`src/rtl/instr_fetch_if.sv`:
```
// ============================================================================
// instr_fetch_if : fetch-stage bus (redirect, imem request/response, decode)
// Revision       : 1.0
// ============================================================================
`default_nettype none

interface instr_fetch_if #(
  parameter int PC_WIDTH_LENGTH = 32,
  parameter int INSTR_WIDTH     = 32
);

  logic                       redirect;
  logic [PC_WIDTH_LENGTH-1:0] redirect_pc;

  logic                       imem_req;
  logic [PC_WIDTH_LENGTH-1:0] imem_addr;
  logic                       imem_gnt;
  logic                       imem_rvalid;
  logic [INSTR_WIDTH-1:0]     imem_rdata;

  logic                       instr_valid;
  logic [INSTR_WIDTH-1:0]     instr_out;
  logic [PC_WIDTH_LENGTH-1:0] instr_pc;
  logic                       instr_ready;

  modport master (
    input  redirect,
    input  redirect_pc,
    output imem_req,
    output imem_addr,
    input  imem_gnt,
    input  imem_rvalid,
    input  imem_rdata,
    output instr_valid,
    output instr_out,
    output instr_pc,
    input  instr_ready
  );

  modport slave (
    output redirect,
    output redirect_pc,
    input  imem_req,
    input  imem_addr,
    output imem_gnt,
    output imem_rvalid,
    output imem_rdata,
    input  instr_valid,
    input  instr_out,
    input  instr_pc,
    output instr_ready
  );

endinterface : instr_fetch_if

`default_nettype wire

```
`src/rtl/instr_fetch.sv`:
```
// ============================================================================
// instr_fetch : single-outstanding instruction fetch with {pc,instr} buffer
// Revision    : 1.0
// ============================================================================
`default_nettype none

module instr_fetch #(
  parameter int PC_WIDTH_LENGTH = 32,
  parameter int INSTR_WIDTH     = 32,
  parameter int BUF_DEPTH       = 2
) (
  input  wire logic      clk,
  input  wire logic      reset,
  instr_fetch_if.master  bus
);

  localparam int PTR_W = (BUF_DEPTH > 1) ? $clog2(BUF_DEPTH) : 1;
  localparam int CNT_W = PTR_W + 1;

  typedef enum logic [1:0] {
    S_IDLE = 2'd0,
    S_REQ  = 2'd1,
    S_WAIT = 2'd2
  } state_e;

  state_e                     state_q,       state_d;
  logic [PC_WIDTH_LENGTH-1:0] fetch_addr_q,  fetch_addr_d;
  logic [PC_WIDTH_LENGTH-1:0] issued_addr_q, issued_addr_d;
  logic                       outstanding_q, outstanding_d;
  logic                       drop_q,        drop_d;
  logic [PTR_W-1:0]           wr_ptr_q,      wr_ptr_d;
  logic [PTR_W-1:0]           rd_ptr_q,      rd_ptr_d;
  logic [CNT_W-1:0]           count_q,       count_d;

  logic [PC_WIDTH_LENGTH-1:0] pc_mem    [BUF_DEPTH];
  logic [INSTR_WIDTH-1:0]     instr_mem [BUF_DEPTH];

  logic                       buf_valid;
  logic                       pop;
  logic                       rsp_hit;
  logic                       push;
  logic [CNT_W:0]             occ_after_pop;
  logic                       room;
  logic                       req;
  logic                       gnt_hs;
  logic [PC_WIDTH_LENGTH-1:0] redirect_aligned;

  assign buf_valid = (count_q != '0);

  // Redirect cycles neither consume nor accept data: the buffer is being flushed.
  assign pop     = buf_valid && bus.instr_ready && !bus.redirect;
  assign rsp_hit = bus.imem_rvalid && outstanding_q;
  assign push    = rsp_hit && !drop_q && !bus.redirect;

  assign occ_after_pop = {1'b0, count_q} - (CNT_W+1)'(pop) + (CNT_W+1)'(outstanding_q);
  assign room          = (occ_after_pop < (CNT_W+1)'(BUF_DEPTH));

  assign req    = (state_q == S_REQ) && room && !bus.redirect && !drop_q;
  assign gnt_hs = req && bus.imem_gnt;

  assign redirect_aligned = {bus.redirect_pc[PC_WIDTH_LENGTH-1:2], 2'b00};

  always_comb begin
    state_d       = state_q;
    fetch_addr_d  = fetch_addr_q;
    issued_addr_d = issued_addr_q;
    outstanding_d = outstanding_q;
    drop_d        = drop_q;
    wr_ptr_d      = wr_ptr_q;
    rd_ptr_d      = rd_ptr_q;
    count_d       = count_q;

    if (rsp_hit) begin
      outstanding_d = 1'b0;
      drop_d        = 1'b0;
    end

    if (gnt_hs) begin
      outstanding_d = 1'b1;
      issued_addr_d = fetch_addr_q;
      fetch_addr_d  = fetch_addr_q + PC_WIDTH_LENGTH'(4);
    end

    if (push) wr_ptr_d = wr_ptr_q + PTR_W'(1);
    if (pop)  rd_ptr_d = rd_ptr_q + PTR_W'(1);
    count_d = count_q + CNT_W'(push) - CNT_W'(pop);

    case (state_q)
      S_IDLE: begin
        if (room) state_d = S_REQ;
      end
      S_REQ: begin
        if (gnt_hs) state_d = S_WAIT;
      end
      S_WAIT: begin
        if (rsp_hit) state_d = (count_d < CNT_W'(BUF_DEPTH)) ? S_REQ : S_IDLE;
      end
      default: state_d = S_IDLE;
    endcase

    // An in-flight response that misses the redirect cycle belongs to the old stream.
    if (bus.redirect) begin
      state_d      = S_REQ;
      fetch_addr_d = redirect_aligned;
      wr_ptr_d     = '0;
      rd_ptr_d     = '0;
      count_d      = '0;
      if (outstanding_q && !bus.imem_rvalid) drop_d = 1'b1;
    end
  end

  always_ff @(posedge clk or negedge reset) begin
    if (!reset) begin
      state_q       <= S_IDLE;
      fetch_addr_q  <= '0;
      issued_addr_q <= '0;
      outstanding_q <= 1'b0;
      drop_q        <= 1'b0;
      wr_ptr_q      <= '0;
      rd_ptr_q      <= '0;
      count_q       <= '0;
    end else begin
      state_q       <= state_d;
      fetch_addr_q  <= fetch_addr_d;
      issued_addr_q <= issued_addr_d;
      outstanding_q <= outstanding_d;
      drop_q        <= drop_d;
      wr_ptr_q      <= wr_ptr_d;
      rd_ptr_q      <= rd_ptr_d;
      count_q       <= count_d;
    end
  end

  // Storage needs no reset: entries are only visible through count_q.
  always_ff @(posedge clk) begin
    if (push) begin
      pc_mem[wr_ptr_q]    <= issued_addr_q;
      instr_mem[wr_ptr_q] <= bus.imem_rdata;
    end
  end

  assign bus.imem_req    = req;
  assign bus.imem_addr   = fetch_addr_q;
  assign bus.instr_valid = buf_valid;
  assign bus.instr_out   = buf_valid ? instr_mem[rd_ptr_q] : '0;
  assign bus.instr_pc    = buf_valid ? pc_mem[rd_ptr_q]    : '0;

  a_req_stable : assert property (@(posedge clk) disable iff (!reset)
    (bus.imem_req && !bus.imem_gnt) |=> (bus.redirect || (bus.imem_req && $stable(bus.imem_addr))));

  a_no_overflow : assert property (@(posedge clk) disable iff (!reset)
    !(push && !pop && (count_q == CNT_W'(BUF_DEPTH))));

endmodule : instr_fetch

`default_nettype wire

```
`src/flat_wrapper.sv`:
```
// flat-port wrapper written by rule: the top's interface ports become plain ports
module instr_fetch_flat 
#(
  parameter int PC_WIDTH_LENGTH = 32,
  parameter int INSTR_WIDTH     = 32,
  parameter int BUF_DEPTH       = 2
)
  (clk, reset, bus_redirect, bus_redirect_pc, bus_imem_req, bus_imem_addr, bus_imem_gnt, bus_imem_rvalid, bus_imem_rdata, bus_instr_valid, bus_instr_out, bus_instr_pc, bus_instr_ready);
  instr_fetch_if #(.PC_WIDTH_LENGTH(PC_WIDTH_LENGTH), .INSTR_WIDTH(INSTR_WIDTH)) bus_i ();
  input  wire logic clk;
  input  wire logic reset;
  input wire logic [$bits(bus_i.redirect)-1:0] bus_redirect;
  input wire logic [$bits(bus_i.redirect_pc)-1:0] bus_redirect_pc;
  output wire logic [$bits(bus_i.imem_req)-1:0] bus_imem_req;
  output wire logic [$bits(bus_i.imem_addr)-1:0] bus_imem_addr;
  input wire logic [$bits(bus_i.imem_gnt)-1:0] bus_imem_gnt;
  input wire logic [$bits(bus_i.imem_rvalid)-1:0] bus_imem_rvalid;
  input wire logic [$bits(bus_i.imem_rdata)-1:0] bus_imem_rdata;
  output wire logic [$bits(bus_i.instr_valid)-1:0] bus_instr_valid;
  output wire logic [$bits(bus_i.instr_out)-1:0] bus_instr_out;
  output wire logic [$bits(bus_i.instr_pc)-1:0] bus_instr_pc;
  input wire logic [$bits(bus_i.instr_ready)-1:0] bus_instr_ready;
  assign bus_i.redirect = bus_redirect;
  assign bus_i.redirect_pc = bus_redirect_pc;
  assign bus_imem_req = bus_i.imem_req;
  assign bus_imem_addr = bus_i.imem_addr;
  assign bus_i.imem_gnt = bus_imem_gnt;
  assign bus_i.imem_rvalid = bus_imem_rvalid;
  assign bus_i.imem_rdata = bus_imem_rdata;
  assign bus_instr_valid = bus_i.instr_valid;
  assign bus_instr_out = bus_i.instr_out;
  assign bus_instr_pc = bus_i.instr_pc;
  assign bus_i.instr_ready = bus_instr_ready;
  instr_fetch #(.PC_WIDTH_LENGTH(PC_WIDTH_LENGTH), .INSTR_WIDTH(INSTR_WIDTH), .BUF_DEPTH(BUF_DEPTH)) u_core (.clk(clk), .reset(reset), .bus(bus_i));
endmodule
```
`config.mk`:
```
export PLATFORM = ihp-sg13g2
export DESIGN_NAME = instr_fetch_flat
export DESIGN_NICKNAME = d
export VERILOG_FILES = /design/src/rtl/instr_fetch_if.sv /design/src/rtl/instr_fetch.sv /design/src/flat_wrapper.sv
export SDC_FILE = /design/constraint.sdc
export NUM_CORES = 1
export LEC_CHECK = 0
export ABC_CLOCK_PERIOD_IN_PS = 1700
export BUFFER_PORTS_ARGS = -buffer_cell sg13g2_buf_1
export CORE_MARGIN = 30
export CORE_UTILIZATION = 56
export DETAILED_ROUTE_END_ITERATION = 8
export GPL_TIMING_DRIVEN = 0
export MAX_ROUTING_LAYER = Metal4
export PLACE_DENSITY = 0.93
export SLEW_MARGIN = 30
export SYNTH_ARGS = -nofsm -noshare
export SYNTH_HDL_FRONTEND = slang
export SYNTH_SLANG_ARGS = --single-unit
```
`constraint.sdc`:
```
create_clock -name clk -period 1.7 [get_ports clk]
set_input_delay 0.085 -clock clk [delete_from_list [all_inputs] [get_ports clk]]
set_output_delay 0.085 -clock clk [all_outputs]
set_load 0.02 [all_outputs]
```
==> results of run 1 <==
==> cell usage after synthesis (all sizes together) <==
| library cell | number | area share [%] |
|---|---|---|
| dfrbpq | 192 | 57 |
| mux2 | 144 | 16 |
| nand2 | 102 | 4.5 |
| a21oi | 74 | 4.1 |
| buf | 65 | 3.4 |
| nand2b | 65 | 3.6 |
| o21ai | 47 | 2.6 |
| nor2 | 25 | 1.1 |
| nand3 | 19 | 1.1 |
| inv | 18 | 0.60 |
| a22oi | 11 | 0.73 |
| nor3 | 11 | 0.61 |
| xnor2 | 11 | 0.98 |
| nand4 | 7 | 0.47 |
| nor2b | 7 | 0.39 |
| nor4 | 6 | 0.47 |
| xor2 | 5 | 0.44 |
| or3 | 4 | 0.31 |
| and3 | 3 | 0.23 |
| or2 | 3 | 0.17 |
| or4 | 3 | 0.27 |
| and2 | 2 | 0.11 |
| a21o | 1 | 0.078 |
| a221oi | 1 | 0.089 |
| and4 | 1 | 0.089 |
| nand3b | 1 | 0.078 |
| tiehi | 1 | 0.044 |
| tielo | 1 | 0.044 |
==> per-stage QoR <==
| stage | setup TNS (ns) | util [%] | cells | setup slack (ns) |
|---|---|---|---|---|
| after floorplan | 0 | - | 956 | 0.340 |
| after global placement | -13.98 | 63.7 | 1116 | -0.224 |
| after detailed placement | -0.985 | 65.1 | 1173 | -0.117 |
| after CTS | 0 | 74.0 | 1285 | 0.0000462 |
| after global routing | -1.46 | 74.5 | 1292 | -0.0752 |
| final | 0 | 74.5 | 1292 | 0.0334 |
==> how the worst min path moves through the flow <==
stage | start | end | slack, ns | depth (start not counted)
floorplan | bus_imem_rvalid | u_core.outstanding_q | 0.16 | 1
global placement | bus_redirect_pc[2] | u_core.bus.imem_addr[2] | 0.25 | 3
detailed placement | bus_redirect_pc[3] | u_core.bus.imem_addr[3] | 0.25 | 3
CTS | reset | u_core.rd_ptr_q | 0.07 | 2
global route | reset | u_core.rd_ptr_q | 0.10 | 2
finish | reset | u_core.rd_ptr_q | 0.10 | 2
==> cell type report <==
cell class / count / area [um^2]
tie cells: 128 / 929
plain buffers: 64 / 570
repair buffers: 288 / 2780
clock buffers: 49 / 1500
fillers: 1070 / 7380
flip-flops and latches: 192 / 9410
inverters: 18 / 98.0
multi-input cells: 553 / 6320
==> metal layers <==
| layer | share of wire [%] | global-route usage (%) | vias to the layer above |
|---|---|---|---|
| Metal1 | - | - | 3804 |
| Metal2 | 51 | 27.6 | 3878 |
| Metal3 | 40 | 14.8 | 485 |
| Metal4 | 9.5 | 1.50 | 0 |
| Metal5 | 0 | - | - |
==> cells by family (layout without fill, tap and decap cells) <==
group,after synthesis,after routing
simple gates,259,259
compound gates,134,134
buf+inv,83,419
flops,192,192
other cells,2,128
mux,144,144
xor+xnor,16,16
==> worst max-delay path, stage by stage, from the launching register on <==
cell and delay (ns):
dfrbpq_1 0.18, buf_2 0.11, o21ai_1 0.10, o21ai_1 0.09, buf_1 0.11, nor3_1 0.14, buf_4 0.15, buf_4 0.11
buf_4 0.13, buf_4 0.11, buf_2 0.13, nand4_1 0.13, nand3_1 0.06
==> flip-flops by register name, indices dropped and copies added, names as in the netlist <==
| signal | flops |
|---|---|
| u_core.bus.imem_addr | 30 |
| u_core.instr_mem | 64 |
| u_core.issued_addr_q | 30 |
| u_core.outstanding_q | 1 |
| u_core.wr_ptr_q | 1 |
| u_core.drop_q | 1 |
| u_core.count_q | 2 |
| u_core.pc_mem | 60 |
| u_core.rd_ptr_q | 1 |
| u_core.state_q | 2 |
==> power by group through the flow <==
stage               clock, mW  sequential [mW]  combinational (mW)
finish                   4.20             8.53                1.98
global route             4.39             8.62                2.17
CTS                      4.18             8.50                1.90
detailed placement          0             8.53                1.75
global placement            0             8.45                1.62
floorplan                   0             8.35                1.24
==> repair_timing <==
item | 4_1_cts | 5_1_grt
setup buffers | 0 | 7
endpoints found under the hold margin | 97 | 0
hold buffers | 64 | 0
resized for setup | 20 | 32
pin swaps | 1 | 1
setup endpoints to repair | 89 | 164
==> qor.yml, run 1 <==
ys_warn_count: 1
swShare_pct: 20.3
r2r_end: "u_core.bus.imem_addr[29]"
worstSetupEndpoint: "u_core.bus.imem_addr[29]"
worst_setup_path_start_kind: "flop"
vias_per_cell: 6.32
cts_sinks: 192
route.metal3.wl_mm: 17.6
worst_pin_slew_ns: 0.309
pwr-share-seq_pct: 58.0
p_int_mw: 11.7
drv_slew: 0
crit_required_ns: 1.95
htree_levels: 5
drt_iter0_drc: 591
p_per_area_mw_per_mm2: 681
ant_nets: 0
insertion_delay_ns: 0.38
clkTransAtPathRegs_ns: 0.03
synthMuxAreaShare_pct: 16.0
post_drt_wl_per_cell_um: 34.1
p_leak_nw: 652
synth_comb_area_leader: "multiplexers"
worstPathMaxFanout: 8
clkPwrFrac_pct: 28.6
grt_max_degree: 17
final_cell_mix: "222 x buf_1, 191 x dfrbpq_1, 144 x mux2_1"
r2r_cells: 12
syn_area_mm2: 0.0164
clock_skew_ns: 0.0117
wirelength_mm: 44.0
die_h_um: 231
cts-root-buf: "buf_8"
critPathKind: "flop to flop"
coreArea_mm2: 0.0290
die_width_um: 231
n_antenna_cell: 0
grt_pass1_vias: 8060
hold_path_class: "input port to async pin"
drcViolationCount: 0
dpl.hpwl_mm: 30.0
syn_inst: 830
ir_worst_vdd_v: 0.00885
synthToLayoutAreaGrowth_pct: 31.9
synth_compound_area_share_pct: 7.60
arrival_ns: 1.92
hold_ws_ns: 0.100
crit_start: "u_core.count_q[0]"
synth-xor-area-share_pct: 1.42
power_frac_comb_pct: 13.4
dpl_cell_area_mm2: 0.0189
avgSynthCellArea_um2: 19.7
drv_fanout: 1
final_common_cell: "buf_1"
dieArea_mm2: 0.0534
layout.nets: 1364
metal4_wirelength_mm: 4.18
grt_pass1_wl_mm: 63.9
r2r-start: "u_core.count_q[0]"
cts_buffers: 49
clockBufferDepth: 3
drive_gt1_share_pct: 9.44
grt_overflow: 0
fmax_ghz: 0.600
firstDrtPassIters: 5
ys_seq_area_share_pct: 57.4
finalCritPeriodShare_pct: 98.0
yosys.area_share.simple_pct: 13.5
cap_viol_max_count: 0
io_pins: 168
nWellTaps: 0
violations: "fanout limit"
power.switching_mw: 2.99
antenna_found_initial: 0
regToRegSetupSlack_ns: 0.03
vias: 8167
ys_seq_elements: 192
yosys.cell_types.count: 32
outcome: "finished with violations"
place_congestion: 0.701
cp-end-kind: "flop"
stdcell_area_mm2: 0.0216
slew_headroom_pct: 87.7
numPortBuffers: 160
fin_crit_ns: 1.67
power_mw: 14.7
gr-usage-all-layers_pct: 14.6
initial_core_util_pct: 56.5
finalSetupViolCount: 0
cts_tree: "done"
drt-metal2-wl_mm: 22.3
hold_viol_final: 0
rows: 45
Note: power is estimated with default switching activity, not from simulation.
==> run 2, diff against run 1 <==
--- a/config.mk
+++ b/config.mk
@@ -5,15 +5,16 @@
 export SDC_FILE = /design/constraint.sdc
 export NUM_CORES = 1
 export LEC_CHECK = 0
+export ABC_AREA = 1
 export ABC_CLOCK_PERIOD_IN_PS = 1700
 export BUFFER_PORTS_ARGS = -buffer_cell sg13g2_buf_1
 export CORE_MARGIN = 30
 export CORE_UTILIZATION = 56
+export CTS_CLUSTER_SIZE = 4
 export DETAILED_ROUTE_END_ITERATION = 8
 export GPL_TIMING_DRIVEN = 0
 export MAX_ROUTING_LAYER = Metal4
 export PLACE_DENSITY = 0.93
-export SLEW_MARGIN = 30
 export SYNTH_ARGS = -nofsm -noshare
 export SYNTH_HDL_FRONTEND = slang
 export SYNTH_SLANG_ARGS = --single-unit
==> run 2 against run 1 <==
  * Register-to-register slack got worse by 0.58 ns
  * Highest routed layer unchanged
  * Critical path depth rose by 5
  * Utilization rose by 3.9 points
  * First-iteration DRC count rose by 37%
  * Routed wire length rose by 2.1%
  * Cell area rose by 2.6%
  * Sequential share of layout area fell by 1.1 points
  * Setup slack got worse by 0.58 ns
  * Critical path type unchanged
  * Count of clock-buffer cells in the layout rose by 2
  * Fmax fell by 26%
  * Largest cell class unchanged
  * Power fell by 2.1%
  * The run ends with fanout limit, setup timing unresolved
==> qor.yml, run 2 <==
outcome: "finished with violations"
violations: "fanout limit, setup timing"
fin_setup_tns_ns: -4.73  # -4.73 ns
synthTopCellsByArea: "dfrbpq_1 58%, o21ai_1 13%, nand2_1 9.5%"
initial_core_util_pct: 57.4  # +0.95 points
htree_levels: 5  # unchanged
gr-usage-all-layers_pct: 15.4  # +0.78 points
drv_slew: 0  # unchanged
synth_top_cell_by_area: "dfrbpq_1"
max_stage_delay_ns: 0.21  # +0.03 ns
avgSynthCellArea_um2: 15.4  # -22%
pre_cts_ws_ns: -1.02  # -0.902 ns
metal4_wirelength_mm: 3.83  # -8.3%
syn_inst: 1056  # +27%
ant_nets: 0  # unchanged
critPathKind: "flop to flop"
grt_pass1_vias: 9296  # +15%
hold_viol_final: 0  # unchanged
firstDrtPassIters: 4  # -1
dieArea_mm2: 0.0530  # -0.63%
route.metal3.wl_mm: 18.3  # +4.1%
largestRegisters: "u_core.instr_mem x64, u_core.pc_mem x60"
cts_sinks: 192  # unchanged
drive_gt1_share_pct: 9.50  # +0.057 points
nWellTaps: 0  # unchanged
cp-end-kind: "flop"
grt_overflow: 0  # unchanged
syn_area_mm2: 0.0162  # -0.85%
top_layer_used: "Metal4"
io_pins: 168  # unchanged
largest_reg_flops: 64  # unchanged
ys_top_cells_by_count: "235 x o21ai_1, 213 x nand2_1, 192 x dfrbpq_1"
worstPathMaxFanout: 6  # -2
hold_path_class: "input port to flop"
dpl.hpwl_mm: 30.5  # +1.8%
synthToLayoutAreaGrowth_pct: 36.5
worstHoldStart: "bus_instr_ready"
vias_per_cell: 5.99  # -5.3%
cap_viol_max_count: 0  # unchanged
slew_headroom_pct: 89.2  # +1.5 points
final_util_pct: 78.4  # +3.9 points
yosys.cell_types.count: 23  # -28%
rows: 44  # -2.2%
ys_seq_elements: 192  # unchanged
drv_fanout: 1  # unchanged
post_drt_wl_per_cell_um: 28.5  # -16%
worst_pin_slew_ns: 0.271  # -0.0377 ns
crit_required_ns: 1.95  # about the same
grt_max_degree: 17  # unchanged
final_cell_mix: "293 x buf_1, 235 x o21ai_1, 205 x nand2_1"
n_fill_cell: 1055  # -1.4%
clkTransAtPathRegs_ns: 0.03  # about the same
regToRegSetupSlack_ns: -0.55  # -0.58 ns
cts-root-buf: "buf_8"
r2r_cells: 17  # +5
wirelength_mm: 44.9  # +2.1%
finalCritPeriodShare_pct: 132  # +34 points
vias: 9456  # +16%
rsz0062_at_grt: "true"
synthFlopType: "dfrbpq_1"
r2r-start: "u_core.bus.imem_addr[5]"
dpl_cell_area_mm2: 0.0189  # about the same
crit_chain: "inv_4 > nor3_2 > nand4_1 > nor3_2 > nand4_1 > buf_2 > nor3_2 > nand4_1 > buf_2 > nor3_2 > nand4_1 > buf_2 > nor3_2 > buf_1 > nand3_1 > nand3_1 > nand2_1"
worst_setup_path_start_kind: "flop"
r2r_end: "u_core.bus.imem_addr[29]"
yosysMostFrequentCell: "o21ai_1"
drt-metal2-wl_mm: 22.8  # +2.5%
drt_iter0_drc: 810  # +37%
ys_seq_area_share_pct: 57.9  # +0.50 points
grt_pass1_wl_mm: 66.7  # +4.3%
setup_slack_ns: -0.551  # -0.584 ns
cpMaxStageDelayCell: "dfrbpq_2"
layout.nets: 1649  # +21%
cts_buffers: 49  # unchanged
coreArea_mm2: 0.0283  # -2.5%
drcViolationCount: 0  # unchanged
p_per_area_mw_per_mm2: 650  # -4.6%
cts_tree: "done"
antenna_found_initial: 0  # unchanged
p_leak_nw: 565  # -13%
die_width_um: 230  # -0.32%
netlist.area_leader.share_pct: 57.9  # +0.50 points
clock_skew_ns: 0.00611  # -0.00555 ns
n_antenna_cell: 0  # unchanged
die_h_um: 230  # -0.32%
arrival_ns: 2.50  # +0.58 ns
fmax_ghz: 0.444  # -26%
insertion_delay_ns: 0.37  # about the same
clockBufferDepth: 3  # unchanged
cpMostUsedCell: "nor3_2"
fin_cells: 1579  # +22%
place_inst: 1419  # +21%
place_congestion: 0.691  # -1.4%
ys_warn_count: 1  # unchanged
final_common_cell: "buf_1"
ir_worst_vdd_v: 0.0121  # +37%
fin_crit_ns: 2.25  # +0.584 ns
whs_path_depth: 4
stdcell_area_mm2: 0.0222  # +2.6%
top_register: "u_core.instr_mem"
finalSetupViolCount: 13  # +13
numPortBuffers: 161  # +0.63%
worst_hold_path.endpoint: "u_core.rd_ptr_q"
-- run 2: changes by cell type after synthesis, moves of 6 or more --
cell      change
a22oi_1      +11
buf_1        +33
buf_2        -24
buf_4         -6
inv_1       +154
mux2_1      -144
nand2_1     +111
nand2b_1     -63
nor2b_1       -7
o21ai_1     +188
-- run 2: cell families after synthesis --
group | Yosys count | synth area share (%)
other | 2 | 0.0894
XOR/XNOR | 9 | 0.805
AO/OA/AOI/OAI | 329 | 18.6
AND/OR/NAND/NOR | 281 | 13.5
buffers and inverters | 243 | 9.04
flip-flops | 192 | 57.9
-- run 2: worst max-delay path by stage --
| stage | startpoint | end | slack, ns |
|---|---|---|---|
| final | u_core.bus.imem_addr[5] | u_core.bus.imem_addr[29] | -0.55 |
| after CTS | u_core.bus.imem_addr[3] | u_core.bus.imem_addr[31] | -0.45 |
| after global placement | u_core.bus.imem_addr[2] | u_core.bus.imem_addr[31] | -0.82 |
| after global routing | u_core.bus.imem_addr[2] | u_core.bus.imem_addr[29] | -0.64 |
| after floorplan | u_core.bus.imem_addr[2] | u_core.bus.imem_addr[31] | -0.50 |
| after detailed placement | u_core.bus.imem_addr[2] | u_core.bus.imem_addr[31] | -1.02 |
-- run 2: layout make-up --
type | instances | area [um^2] | area share (%)
inverters | 174 | 960 | 4.33
plain buffers | 67 | 533 | 2.41
clock buffers | 51 | 1520 | 6.85
flip-flops and latches | 192 | 9420 | 42.5
multi-input cells | 619 | 5450 | 24.6
tie cells | 128 | 929 | 4.19
repair buffers | 348 | 3360 | 15.2
-- run 2: report_power, final --
group,internal [mW],total (mW),switching (mW)
registers,7.80,8.26,0.468
clock network,2.81,4.20,1.40
logic,0.707,1.94,1.23
total,11.3,14.4,3.09
-- run 2: timing repair --
action,CTS,global route
pin swaps,20,15
hold endpoints to repair,97,0
hold buffers,64,0
gates resized for setup,49,64
setup buffers,86,15
endpoints found under the setup margin,188,168
-- run 2: critical path, delay by kind of cell, from the launching register on --
family | cells | cell delay (ns)
simple gates | 12 | 1.38
buf+inv | 5 | 0.52
flops | 1 | 0.21
-- run 2: layer usage --
layer | global-route usage [%] | vias to the layer above
Metal5 | - | -
Metal3 | 15.7 | 563
Metal1 | - | 4476
Metal4 | 1.10 | 0
Metal2 | 29.3 | 4417
-- run 2: metrics by stage --
step                hold slack, ns  power (mW)
global route                0.0812        14.9
finish                      0.0553        14.4
global placement             0.261        9.75
detailed placement           0.256        9.94
floorplan                    0.159        9.26
CTS                         0.0387        14.3
